[src/rtl/key_pkg.sv]
// +----------------------------------------------------------------------+
// | key_pkg: shared constants, state encoding and cycle-count helpers    |
// | for the key debouncer.                                               |
// | Revision: 1.0                                                        |
// +----------------------------------------------------------------------+
`default_nettype none

package key_pkg;

  typedef logic [1:0] state_t;

  localparam state_t ST_IDLE     = 2'd0;
  localparam state_t ST_PRESS_DB = 2'd1;
  localparam state_t ST_HELD     = 2'd2;
  localparam state_t ST_REL_DB   = 2'd3;

  // Whole-MHz clock times microseconds gives the cycle count.
  function automatic int unsigned us_to_cycles(input int unsigned clk_hz,
                                               input int unsigned us);
    return (clk_hz / 1_000_000) * us;
  endfunction

  function automatic int unsigned cnt_width(input int unsigned cyc);
    return (cyc < 2) ? 1 : $clog2(cyc);
  endfunction

endpackage

`default_nettype wire

[src/rtl/key_debounce_ch.sv]
// +----------------------------------------------------------------------+
// | key_debounce_ch: one key channel - synchronizer, debounce FSM, hold  |
// | counter and registered press/release/long events.                    |
// | Revision: 1.0                                                        |
// +----------------------------------------------------------------------+
`default_nettype none

module key_debounce_ch
  import key_pkg::*;
#(
  parameter int unsigned DEBOUNCE_CYC = 2,
  parameter int unsigned LONG_CYC     = 2
) (
  input  logic clk,
  input  logic rst_n,
  input  logic key_n_i,
  output logic state_o,
  output logic press_o,
  output logic release_o,
  output logic long_o,
  output logic press_nxt_o
);

  localparam int unsigned DB_W   = cnt_width(DEBOUNCE_CYC);
  localparam int unsigned HOLD_W = cnt_width(LONG_CYC);
  localparam logic [DB_W-1:0]   DB_LAST   = DB_W'(DEBOUNCE_CYC - 1);
  localparam logic [HOLD_W-1:0] HOLD_LAST = HOLD_W'(LONG_CYC - 1);

  logic [1:0]        sync_q;
  logic              ks;
  state_t            state_q, state_d;
  logic [DB_W-1:0]   db_cnt_q, db_cnt_d;
  logic [HOLD_W-1:0] hold_q, hold_d;
  logic              long_done_q, long_done_d;
  logic              lvl_q, lvl_d;
  logic              press_q, press_d;
  logic              rel_q, rel_d;
  logic              long_q, long_d;

  assign ks = sync_q[1];

  always_ff @(posedge clk or negedge rst_n) begin
    if (!rst_n) begin
      sync_q <= 2'b11;
    end else begin
      sync_q <= {sync_q[0], key_n_i};
    end
  end

  always_ff @(posedge clk or negedge rst_n) begin
    if (!rst_n) begin
      state_q     <= ST_IDLE;
      db_cnt_q    <= '0;
      hold_q      <= '0;
      long_done_q <= 1'b0;
      lvl_q       <= 1'b0;
      press_q     <= 1'b0;
      rel_q       <= 1'b0;
      long_q      <= 1'b0;
    end else begin
      state_q     <= state_d;
      db_cnt_q    <= db_cnt_d;
      hold_q      <= hold_d;
      long_done_q <= long_done_d;
      lvl_q       <= lvl_d;
      press_q     <= press_d;
      rel_q       <= rel_d;
      long_q      <= long_d;
    end
  end

  always_comb begin
    state_d     = state_q;
    db_cnt_d    = db_cnt_q;
    hold_d      = hold_q;
    long_done_d = long_done_q;
    case (state_q)
      ST_IDLE: begin
        if (!ks) begin
          state_d  = ST_PRESS_DB;
          db_cnt_d = '0;
        end
      end
      ST_PRESS_DB: begin
        if (ks) begin
          state_d = ST_IDLE;
        end else if (db_cnt_q == DB_LAST) begin
          state_d     = ST_HELD;
          hold_d      = '0;
          long_done_d = 1'b0;
        end else begin
          db_cnt_d = db_cnt_q + 1'b1;
        end
      end
      ST_HELD: begin
        // Hold timing runs even on the cycle that leaves for REL_DB.
        if (hold_q != HOLD_LAST) begin
          hold_d = hold_q + 1'b1;
        end else begin
          long_done_d = 1'b1;
        end
        if (ks) begin
          state_d  = ST_REL_DB;
          db_cnt_d = '0;
        end
      end
      ST_REL_DB: begin
        if (!ks) begin
          state_d = ST_HELD;
        end else if (db_cnt_q == DB_LAST) begin
          state_d = ST_IDLE;
        end else begin
          db_cnt_d = db_cnt_q + 1'b1;
        end
      end
      default: begin
        state_d = ST_IDLE;
      end
    endcase
  end

  always_comb begin
    press_d = (state_q == ST_PRESS_DB) && (state_d == ST_HELD);
    rel_d   = (state_q == ST_REL_DB) && (state_d == ST_IDLE);
    long_d  = (state_q == ST_HELD) && (hold_q == HOLD_LAST) && !long_done_q;
    lvl_d   = (state_d == ST_HELD) || (state_d == ST_REL_DB);
  end

  assign state_o     = lvl_q;
  assign press_o     = press_q;
  assign release_o   = rel_q;
  assign long_o      = long_q;
  assign press_nxt_o = press_d;

endmodule

`default_nettype wire

[src/rtl/key_debounce.sv]
// +----------------------------------------------------------------------+
// | key_debounce: NUM_KEYS independent debounced key channels with a     |
// | registered lowest-index press encoder.                               |
// | Revision: 1.0                                                        |
// +----------------------------------------------------------------------+
`default_nettype none

module key_debounce
  import key_pkg::*;
#(
  parameter int unsigned NUM_KEYS    = 4,
  parameter int unsigned CLK_FREQ_HZ = 25_000_000,
  parameter int unsigned DEBOUNCE_US = 20_000,
  parameter int unsigned LONG_US     = 1_000_000
) (
  input  logic                clk,
  input  logic                rst_n,
  input  logic [NUM_KEYS-1:0] key_n,
  output logic [NUM_KEYS-1:0] key_state,
  output logic [NUM_KEYS-1:0] key_press,
  output logic [NUM_KEYS-1:0] key_release,
  output logic [NUM_KEYS-1:0] key_long,
  output logic                key_valid,
  output logic [2:0]          key_code
);

  localparam int unsigned DEBOUNCE_CYC = us_to_cycles(CLK_FREQ_HZ, DEBOUNCE_US);
  localparam int unsigned LONG_CYC     = us_to_cycles(CLK_FREQ_HZ, LONG_US);

  logic [NUM_KEYS-1:0] press_nxt;
  logic                valid_q, valid_d;
  logic [2:0]          code_q, code_d;

  genvar gi;
  generate
    for (gi = 0; gi < NUM_KEYS; gi++) begin : g_ch
      key_debounce_ch #(
        .DEBOUNCE_CYC (DEBOUNCE_CYC),
        .LONG_CYC     (LONG_CYC)
      ) u_ch (
        .clk         (clk),
        .rst_n       (rst_n),
        .key_n_i     (key_n[gi]),
        .state_o     (key_state[gi]),
        .press_o     (key_press[gi]),
        .release_o   (key_release[gi]),
        .long_o      (key_long[gi]),
        .press_nxt_o (press_nxt[gi])
      );
    end
  endgenerate

  // Encoded from next-cycle press so valid/code stay aligned with key_press.
  always_comb begin
    valid_d = |press_nxt;
    code_d  = 3'd0;
    for (int i = int'(NUM_KEYS) - 1; i >= 0; i--) begin
      if (press_nxt[i]) begin
        code_d = 3'(i);
      end
    end
  end

  always_ff @(posedge clk or negedge rst_n) begin
    if (!rst_n) begin
      valid_q <= 1'b0;
      code_q  <= 3'd0;
    end else begin
      valid_q <= valid_d;
      code_q  <= code_d;
    end
  end

  assign key_valid = valid_q;
  assign key_code  = code_q;

endmodule

`default_nettype wire

[config.mk]
export PLATFORM = ihp-sg13g2
export DESIGN_NAME = key_debounce
export DESIGN_NICKNAME = d
export VERILOG_FILES = /design/src/rtl/key_pkg.sv /design/src/rtl/key_debounce_ch.sv /design/src/rtl/key_debounce.sv
export SDC_FILE = /design/constraint.sdc
export NUM_CORES = 1
export LEC_CHECK = 0
export ABC_AREA = 1
export BUFFER_PORTS_ARGS = -buffer_cell sg13g2_buf_2
export CORE_UTILIZATION = 40
export DETAILED_ROUTE_END_ITERATION = 16
export MAX_ROUTING_LAYER = Metal4
export PLACE_DENSITY_LB_ADDON = 0.12
export SYNTH_ARGS = -nofsm -noshare
export SYNTH_HDL_FRONTEND = slang
export SYNTH_SLANG_ARGS = --single-unit
[constraint.sdc]
create_clock -name clk -period 3.55 [get_ports clk]
set_input_delay 0.355 -clock clk [delete_from_list [all_inputs] [get_ports clk]]
set_output_delay 0.355 -clock clk [all_outputs]
set_load 0.02 [all_outputs]
==> impl_metrics.tcl, run 1 <==
set metrics [dict create \
    status "completed" \
    fmax_ghz 0.458 \
    setup_violations 0 \
    p_int_mw 4.57 \
    rsz0062_at_grt "no" \
    worst_slack_ns 1.37 \
    ys_warn_count 1 \
    wire_per_inst_um 21.0 \
    power.total_mw 5.33 \
    clock_power_share 0.369 \
    die_y_um 252 \
    postCtsSetupRepairBufs 0 \
    grt.overflow.total 0 \
    drc 0 \
    cp_data_arrival_time_ns 2.36 \
    post-place-ws_ns 1.35 \
    gp_congestion 0.561 \
    core_area_um2 45800 \
    area_delta_synth_final_pct 9.24 \
    grt_pass1_vias 8485 \
    finalSetupTns_ns 0 \
    drive_gt1_frac 0.0662 \
    wl_metal3_um 12900 \
    required_ns 3.73 \
    taps 0 \
    viasPerCell 5.98 \
    cts_tree "done" \
    io_buffers 24 \
    fp-row-count 56 \
    clk_pin_slew_ns 0.03 \
    diodes 0 \
    holdWs_ns 0.161 \
    grt_usage 0.0829 \
    grt_pass1_wl_um 47700 \
    end_kind "flop" \
    postRouteWirelength_um 28000 \
    path_class "reg -> reg" \
    ir_drop_uv 5510 \
    hpwl_um 20900 \
    cts_inserted_buffers 32 \
    yosys_register_bits 211 \
    power_density_nw_per_um2 259 \
    worstMarginPinSlew_ns 0.346 \
    slew_viol_final 0 \
    nNetsFinal 1336 \
    ios 26 \
    topRoutingLayerUsed "Metal4" \
    vias 7949 \
    crit_fanout 6 \
    netlist_instances 1256 \
    finalHoldViolCount 0 \
    root_buffer "buf_8" \
    drtAntennaViolNets 0 \
    drv_fanout 0 \
    cts_hold_buf 0 \
    period_share 0.615 \
    ys_types 31 \
    cellLeakagePower_nw 1670 \
    clock_sinks 211 \
    seqPwrFrac 0.614 \
    final_common_cell "dfrbpq_1" \
    clk_latency_ns 0.30 \
    pwr-share-comb 0.018 \
    p_sw_mw 0.760 \
    seq_area_frac_synth 0.550 \
    switching_share 0.143 \
    drt-initial-drc-count 297 \
    hold_class "in -> reg" \
    cts_resized 0 \
    dr.pass1.iters 4 \
    metal2Wirelength_um 14900 \
    most-common-layout-cells "dfrbpq_1, inv_1, nor2_1, nor3_1, nand2_1" \
    cap_violations 0 \
    grt_max_degree 9 \
    die_x_um 252 \
    clock_path_buffers 3 \
    start_util 0.410 \
    syn-num-nets 1262 \
    worst_slew_margin_rel 0.862 \
    antenna_found_initial 0 \
    htree_levels 2 \
    finClkSkew_ns 0.00917 \
    syn_area_um2 18800 \
    final_util 0.448 \
    syn-mean-instance-area_um2 15.0 \
    cp-start-kind "flop" \
    post-route-min-period_ns 2.18 \
    die-area_um2 63400 \
    wl_metal4_um 198 \
]
==> Yosys cell counts <==
cell type  instances  share of area
buf_4              3         0.0023
or4_1              1        0.00077
nand3b_1           6         0.0041
nor2_1           200          0.077
nand4_1           34          0.020
nand2b_1           6         0.0029
nor3_2             9         0.0078
xor2_1             5         0.0039
a21o_1             2         0.0014
inv_2              2        0.00077
dfrbpq_1         211           0.55
nand2_2            6         0.0035
tielo              1        0.00039
nor4_1            24          0.014
nand2_1          126          0.049
nor4_2             3         0.0035
nor2b_2            2         0.0014
buf_1             35          0.014
and3_1             8         0.0054
a21oi_1           62          0.030
inv_1            203          0.059
nor2_2             8         0.0046
a221oi_1           1        0.00077
nand3_1           65          0.031
xnor2_1            4         0.0031
and2_1             8         0.0039
nor3_1           147          0.071
buf_2              4         0.0019
a22oi_1            5         0.0029
o21ai_1           43          0.021
nor2b_1           22          0.011
==> routing by layer <==
| metal | vias to the layer above | track usage |
|---|---|---|
| Metal1 | 4396 | - |
| Metal2 | 3510 | 0.141 |
| Metal5 | - | - |
| Metal3 | 43 | 0.102 |
| Metal4 | 0 | 0.000548 |
==> power by group through the flow <==
stage	logic, mW	registers (mW)	clock network, mW
floorplan	0.0458	3.30	0
global placement	0.0952	3.30	0
detailed placement	0.0959	3.30	0
CTS	0.0962	3.27	2.00
global route	0.108	3.27	2.08
finish	0.0939	3.27	1.96
==> through the flow <==
stage / area, µm² / cells
2_1_floorplan: 18800 / 1256
3_3_place_gp: 19100 / 1296
3_5_place_dp: 19100 / 1296
4_1_cts: 20500 / 1330
5_1_grt: 20500 / 1330
6_report: 20500 / 1330
==> worst paths after layout <==
check,slack [ns],to,cells after the start,from
min,0.16,g_ch[1].u_ch.sync_q[0],2,key_n[1]
max,1.37,g_ch[1].u_ch.hold_q[24],13,g_ch[1].u_ch.db_cnt_q[0]
min reg2reg,0.19,g_ch[0].u_ch.sync_q[1],0,g_ch[0].u_ch.sync_q[0]
max in group asynchronous,2.25,g_ch[1].u_ch.db_cnt_q[11],5,rst_n
max reg2reg,1.37,g_ch[1].u_ch.hold_q[24],13,g_ch[1].u_ch.db_cnt_q[0]
min in group asynchronous,0.53,g_ch[2].u_ch.hold_q[24],2,rst_n
==> worst max-delay path, cell delays in order, from the launching register on <==
cell and delay, ns:
dfrbpq_1 0.19, nand2_2 0.08, nor3_1 0.26, nor2b_1 0.17, nand2_1 0.13, nand2_1 0.06, nand3_1 0.21, buf_1 0.18
nor3_2 0.12, nand4_1 0.27, nor3_2 0.20, nand3_1 0.11, nand2_1 0.05, nor2_1 0.03
==> layout make-up <==
type                    count  area [µm²]
clock buffers              34        1430
fillers                  2721       25300
inverters                 205        1120
multi-input cells         797        7010
flip-flops and latches    211       10300
tie cells                   1        7.26
repair buffers             82         639
==> flip-flops by register name, summed over array words and instances (netlist names) <==
signal,cells
g_ch.u_ch.press_o,4
g_ch.u_ch.long_done_q,4
g_ch.u_ch.release_o,4
g_ch.u_ch.long_o,4
key_valid,1
g_ch.u_ch.sync_q,8
g_ch.u_ch.state_o,4
key_code,2
g_ch.u_ch.state_q,4
g_ch.u_ch.hold_q,100
g_ch.u_ch.db_cnt_q,76
==> kinds of logic after synthesis <==
kind of cell    Yosys count  share of synthesized area
compound gates          113                     0.0557
xor+xnor                  9                    0.00695
buf+inv                 247                     0.0773
flops                   211                      0.550
other cells               1                   0.000386
simple gates            675                      0.310
No activity file was read; power rests on OpenSTA's default activity.
==> run 2, diff against run 1 <==
--- a/config.mk
+++ b/config.mk
@@ -5,7 +5,7 @@
 export SDC_FILE = /design/constraint.sdc
 export NUM_CORES = 1
 export LEC_CHECK = 0
-export ABC_AREA = 1
+export ABC_AREA = 0
 export BUFFER_PORTS_ARGS = -buffer_cell sg13g2_buf_2
 export CORE_UTILIZATION = 40
 export DETAILED_ROUTE_END_ITERATION = 16
==> constraint.sdc (replaced) <==
create_clock -name clk -period 1.8 [get_ports clk]
set_input_delay 0.18 -clock clk [delete_from_list [all_inputs] [get_ports clk]]
set_output_delay 0.18 -clock clk [all_outputs]
set_load 0.02 [all_outputs]
==> run 2 against run 1 <==
Worst hold slack better by 0.029 ns. Sequential power is 100% higher. Area after synthesis is 12% higher. Non-clock buffer count rose by 63. Final cell count increased by 4.0%. Critical endpoint is now g_ch[1].u_ch.hold_q[21]. Sequential cell count is the same. Sequential share of layout area decreased by 4.6 points.
==> impl_metrics.tcl, run 2 <==
set metrics [dict create \
    crit_fanout 8 \
    finClkSkew_ns 0.00709 \
    drtAntennaViolNets 0 \
    path_cells "nor2b_1 -> nand4_1 -> or4_1 -> nand2_1 -> buf_1 -> o21ai_1 -> mux2_1" \
    netlist_instances 1323 \
    cts_resized 0 \
    syn-mean-instance-area_um2 15.9 \
    drc 0 \
    diodes 0 \
    finalHoldViolCount 0 \
    grt_pass1_vias 9249 \
    largestRegisters "g_ch.u_ch.hold_q: 100 flops, g_ch.u_ch.db_cnt_q: 76 flops, g_ch.u_ch.sync_q: 8 flops" \
    max_stage_delay_ns 0.31 \
    clock_sinks 211 \
    antenna_found_initial 0 \
    hold_class "reg -> reg" \
    clk_latency_ns 0.30 \
    status "completed" \
    post-place-ws_ns 0.125 \
    end_kind "flop" \
    gp_congestion 0.549 \
    final_common_cell "dfrbpq_1" \
    io_buffers 24 \
    grt_usage 0.0879 \
    worst_slack_ns 0.147 \
    finalSetupTns_ns 0 \
    yosysTopAreaCell "dfrbpq_1" \
    syn-num-nets 1329 \
    cp-start-kind "flop" \
    rsz0062_at_grt "no" \
    most-common-layout-cells "dfrbpq_1, nor2_1, buf_1, o21ai_1, nand2_1" \
    vias 8946 \
    power_density_nw_per_um2 471 \
    period_share 0.918 \
    dr.pass1.iters 5 \
    ys_warn_count 1 \
    wire_per_inst_um 24.4 \
    ios 26 \
    grt_util_metal4 0 \
    regMostFlops "g_ch.u_ch.hold_q" \
    grt_util_metal3 0.108 \
    viasPerCell 6.47 \
    htree_levels 2 \
    cellLeakagePower_nw 1930 \
    synth.most_common_cell "dfrbpq_1" \
    nNetsFinal 1389 \
    cp_data_arrival_time_ns 1.84 \
    path_class "reg -> reg" \
    holdWs_ns 0.190 \
    start_util 0.406 \
    post-route-min-period_ns 1.65 \
    fill_cells 3140 \
    fmax_ghz 0.605 \
    required_ns 1.98 \
    grt.overflow.total 0 \
    r2r_slack_ns 0.15 \
    cts_tree "done" \
    largest_register_ffs 100 \
    drive_gt1_frac 0.0651 \
    worst-path-buf-inv 1 \
    setup_violations 0 \
    ir_drop_uv 7360 \
    slew_viol_final 0 \
    fin_cells 1383 \
    syn_area_um2 21100 \
    core_area_um2 51900 \
    cap_violations 0 \
    hpwl_um 24700 \
    synth_top_flop_cell "dfrbpq_1" \
    yosys_register_bits 211 \
    drv_fanout 0 \
    worstMarginPinSlew_ns 0.376 \
    synth_area_leaders "dfrbpq_1, nor2_1, o21ai_1" \
    die_y_um 265 \
    use_metal2 0.151 \
    power.total_mw 10.6 \
    die_x_um 265 \
    dpl.cell_count 1340 \
    taps 0 \
    synth_top_area_frac 0.490 \
    top_usage_layer "Metal2" \
    cts_inserted_buffers 32 \
    grt_max_degree 9 \
    clk_pin_slew_ns 0.03 \
    area_delta_synth_final_pct 7.18 \
    fp-row-count 60 \
    postRouteWirelength_um 33700 \
    die-area_um2 70000 \
    ys_types 36 \
    seq_area_frac_synth 0.490 \
    clock_path_buffers 3 \
    cp_slowest_cell "or4_1" \
    grt_pass1_wl_um 56000 \
    root_buffer "buf_8" \
    worst_slew_margin_rel 0.850 \
    synth_commonest_cells "dfrbpq_1, nor2_1, o21ai_1" \
    critical-path-top-delay-family "simple AND/OR/NAND/NOR gates" \
    drt-initial-drc-count 397 \
]
[run 2: changes by cell type after synthesis, sizes merged, moves of 30 or more]
cell / previous run / this run
nor3: 156 / 42
buf: 42 / 119
o21ai: 43 / 91
inv: 205 / 76
and2: 8 / 39
nor2: 208 / 157
nand4: 34 / 67
xnor2: 4 / 43
nand2: 132 / 81
xor2: 5 / 35
[run 2: final timing paths]
path / depth (start not counted) / from / endpoint
worst max-delay path: 7 / g_ch[1].u_ch.state_o / g_ch[1].u_ch.hold_q[21]
worst min-delay path: 0 / g_ch[3].u_ch.sync_q[0] / g_ch[3].u_ch.sync_q[1]
worst max register to register: 7 / g_ch[1].u_ch.state_o / g_ch[1].u_ch.hold_q[21]
worst min register to register: 0 / g_ch[3].u_ch.sync_q[0] / g_ch[3].u_ch.sync_q[1]
max in group asynchronous: 4 / rst_n / g_ch[3].u_ch.hold_q[5]
min in group asynchronous: 1 / rst_n / g_ch[0].u_ch.db_cnt_q[12]
[run 2: layer usage]
layer | vias to the layer above | wire, µm
Metal1 | 4797 | -
Metal2 | 4060 | 17700
Metal3 | 89 | 15600
Metal4 | 0 | 374
Metal5 | - | 0
[run 2: area by class of cell]
cell class | instances | area, µm² | share of cell area
flip-flops and latches | 211 | 10300 | 0.457
repair buffers | 145 | 1200 | 0.0530
clock buffers | 34 | 1430 | 0.0634
multi-input cells | 916 | 9210 | 0.408
tie cells | 1 | 7.26 | 0.000321
inverters | 76 | 417 | 0.0185
[run 2: logic make-up after synthesis]
| family | count (synthesis) | synth area share |
|---|---|---|
| AOI/OAI and AO/OA | 192 | 0.0859 |
| xor gates and xnor gates | 78 | 0.0537 |
| buffers and inverters | 195 | 0.0727 |
| DFF | 211 | 0.490 |
| muxes | 25 | 0.0215 |
| other | 1 | 0.000344 |
| and+or+nand+nor | 621 | 0.276 |
[run 2: timing repair]
action                                 in CTS  in global routing
setup endpoints to repair                   0                 15
hold buffers                                4                  0
endpoints found under the hold margin       4                  0
setup buffers                               0                  5
[run 2: stage by stage]
stage	util	area [µm²]
floorplan	-	21100
global placement	0.406	21100
detailed placement	0.406	21100
CTS	0.435	22600
global route	0.435	22600
finish	0.435	22600
[run 2: report_power, final]
| group | internal (mW) | switching [mW] |
|---|---|---|
| clock network | 2.53 | 1.36 |
| logic | 0.0822 | 0.142 |
| registers | 6.46 | 0.0688 |
| total | 9.07 | 1.57 |
==> run 3, diff against run 2 <==
==> constraint.sdc (replaced) <==
create_clock -name clk -period 1.5 [get_ports clk]
set_input_delay 0.15 -clock clk [delete_from_list [all_inputs] [get_ports clk]]
set_output_delay 0.15 -clock clk [all_outputs]
set_load 0.02 [all_outputs]
==> run 3 against run 2 <==
Final cell count up 8.0%. Register-to-register slack worse by 0.06 ns. Worst hold slack worse by 0.096 ns. Combinational power up 38%. Sequential share of layout area down 2.2 points. Critical path depth unchanged. Largest power group unchanged.
==> impl_metrics.tcl, run 3 (synthesis results as in run 2) <==
set metrics [dict create \
    fp-row-count 60 \
    dr.pass1.iters 4 \
    rr_worst_depth 7 \
    start_util 0.406 \
    power_density_nw_per_um2 539 \
    cp-start-kind "flop" \
    grt_pass1_vias 9675 \
    wl_metal3_um 15600 \
    regMostFlops "g_ch.u_ch.hold_q" \
    path_class "reg -> reg" \
    cts_inserted_buffers 32 \
    fin_cells 1494 \
    ir_drop_uv 7420 \
    final-seq-area_um2 10400 \
    grt_max_degree 9 \
    cap_violations 0 \
    worstMarginPinSlew_ns 0.327 \
    finalHoldViolCount 0 \
    wl_metal4_um 228 \
    hold_class "in -> async" \
    seqPwrFrac 0.611 \
    grt.overflow.total 0 \
    clock_sinks 211 \
    largestRegisters "g_ch.u_ch.hold_q: 100 flops, g_ch.u_ch.db_cnt_q: 76 flops, g_ch.u_ch.sync_q: 8 flops" \
    nNetsFinal 1500 \
    pwr-share-comb 0.024 \
    antenna_found_initial 0 \
    viasPerCell 6.20 \
    vias 9268 \
    post-route-min-period_ns 1.42 \
    hpwl_um 26100 \
    crit_path_start "g_ch[2].u_ch.db_cnt_q[13]" \
    wire_per_inst_um 23.4 \
    grt_usage 0.0917 \
    final_common_cell "dfrbpq_1" \
    drt-initial-drc-count 369 \
    r2r-start "g_ch[2].u_ch.db_cnt_q[13]" \
    core_area_um2 51900 \
    p_sw_mw 1.90 \
    finClkSkew_ns 0.0119 \
    metal2Wirelength_um 19100 \
    fmax_ghz 0.706 \
    endpoint "g_ch[2].u_ch.hold_q[4]" \
    r2r_slack_ns 0.08 \
    setup_violations 0 \
    largest_register_ffs 100 \
    die_x_um 265 \
    period_share 0.944 \
    clock_path_buffers 3 \
    clock_power_share 0.365 \
    r2r-end "g_ch[2].u_ch.hold_q[4]" \
    status "completed" \
    required_ns 1.68 \
    switching_share 0.148 \
    drc 0 \
    cts_tree "done" \
    most-common-layout-cells "dfrbpq_1, buf_1, nor2_1, o21ai_1, nand2_1" \
    worst_slew_margin_rel 0.870 \
    clk_pin_slew_ns 0.03 \
    gp_congestion 0.551 \
    drtAntennaViolNets 0 \
    multi_input_area_um2 9330 \
    rsz0062_at_grt "yes" \
    dpl.cell_count 1434 \
    end_kind "flop" \
    cellLeakagePower_nw 1860 \
    drv_fanout 0 \
    slew_viol_final 0 \
    diodes 0 \
    cp_data_arrival_time_ns 1.59 \
    taps 0 \
    clk_latency_ns 0.31 \
    root_buffer "buf_8" \
    topRoutingLayerUsed "Metal4" \
    drive_gt1_frac 0.108 \
    fill_cells 3140 \
    grt_pass1_wl_um 58400 \
    p_int_mw 10.9 \
    htree_levels 2 \
    postRouteWirelength_um 35000 \
    crit_fanout 6 \
    area_delta_synth_final_pct 12.8 \
    io_buffers 24 \
    die_y_um 265 \
    finalSetupTns_ns 0 \
    die-area_um2 70000 \
    ios 26 \
]
[run 3: cell count changes in the layout (fill, tap and decap cells not counted), sizes merged]
cell  delta
buf    +111
[run 3: worst min-delay path by stage]
stage / end / slack, ns
after floorplan: g_ch[0].u_ch.sync_q[1] / 0.18
after global placement: g_ch[0].u_ch.sync_q[1] / 0.18
after detailed placement: g_ch[0].u_ch.sync_q[1] / 0.18
after CTS: g_ch[2].u_ch.state_o / 0.09
after global routing: g_ch[2].u_ch.state_o / 0.08
final: g_ch[2].u_ch.db_cnt_q[2] / 0.09
[run 3: cell type report]
| cell class | instances | share of cell area |
|---|---|---|
| flip-flops and latches | 211 | 0.435 |
| tie cells | 1 | 0.000305 |
| inverters | 76 | 0.0175 |
| repair buffers | 256 | 0.0945 |
| multi-input cells | 916 | 0.392 |
| clock buffers | 34 | 0.0602 |
[run 3: worst max-delay path, stage by stage (launching register included)]
cell and delay [ns]:
dfrbpq_1 0.20, inv_1 0.06, nor4_1 0.24, nand4_1 0.24, a21o_2 0.22, buf_2 0.11
or3_1 0.13, a21oi_1 0.08
[run 3: metrics by stage]
stage	setup slack, ns	total power [mW]	utilization	hold WS, ns	area (µm²)
2_1_floorplan	0.0752	8.04	-	0.184	21100
3_3_place_gp	-0.0788	8.18	0.422	0.184	21900
3_5_place_dp	-0.104	8.19	0.422	0.184	21900
4_1_cts	0.00146	12.9	0.452	0.0862	23500
5_1_grt	-0.0204	13.2	0.458	0.0791	23800
6_report	0.0841	12.8	0.458	0.0935	23800
[run 3: routing by layer]
| layer | track usage | vias to the layer above |
|---|---|---|
| Metal5 | - | - |
| Metal2 | 0.162 | 4169 |
| Metal3 | 0.108 | 71 |
| Metal1 | - | 5028 |
| Metal4 | 0 | 0 |
[run 3: power groups by stage]
| stage | sequential, mW | clock (mW) | combinational (mW) |
|---|---|---|---|
| final | 7.83 | 4.68 | 0.309 |
| after global routing | 7.84 | 4.97 | 0.353 |
| after CTS | 7.82 | 4.77 | 0.313 |
| after detailed placement | 7.88 | 0 | 0.306 |
| after global placement | 7.88 | 0 | 0.300 |
| after floorplan | 7.86 | 0 | 0.177 |
[run 3: repair_timing]
action | in CTS | in global routing
hold endpoints to repair | 4 | 0
gates resized for setup | 3 | 43
setup buffers | 1 | 21
pin swaps | 2 | 32
hold buffers | 4 | 0
setup endpoints to repair | 14 | 120
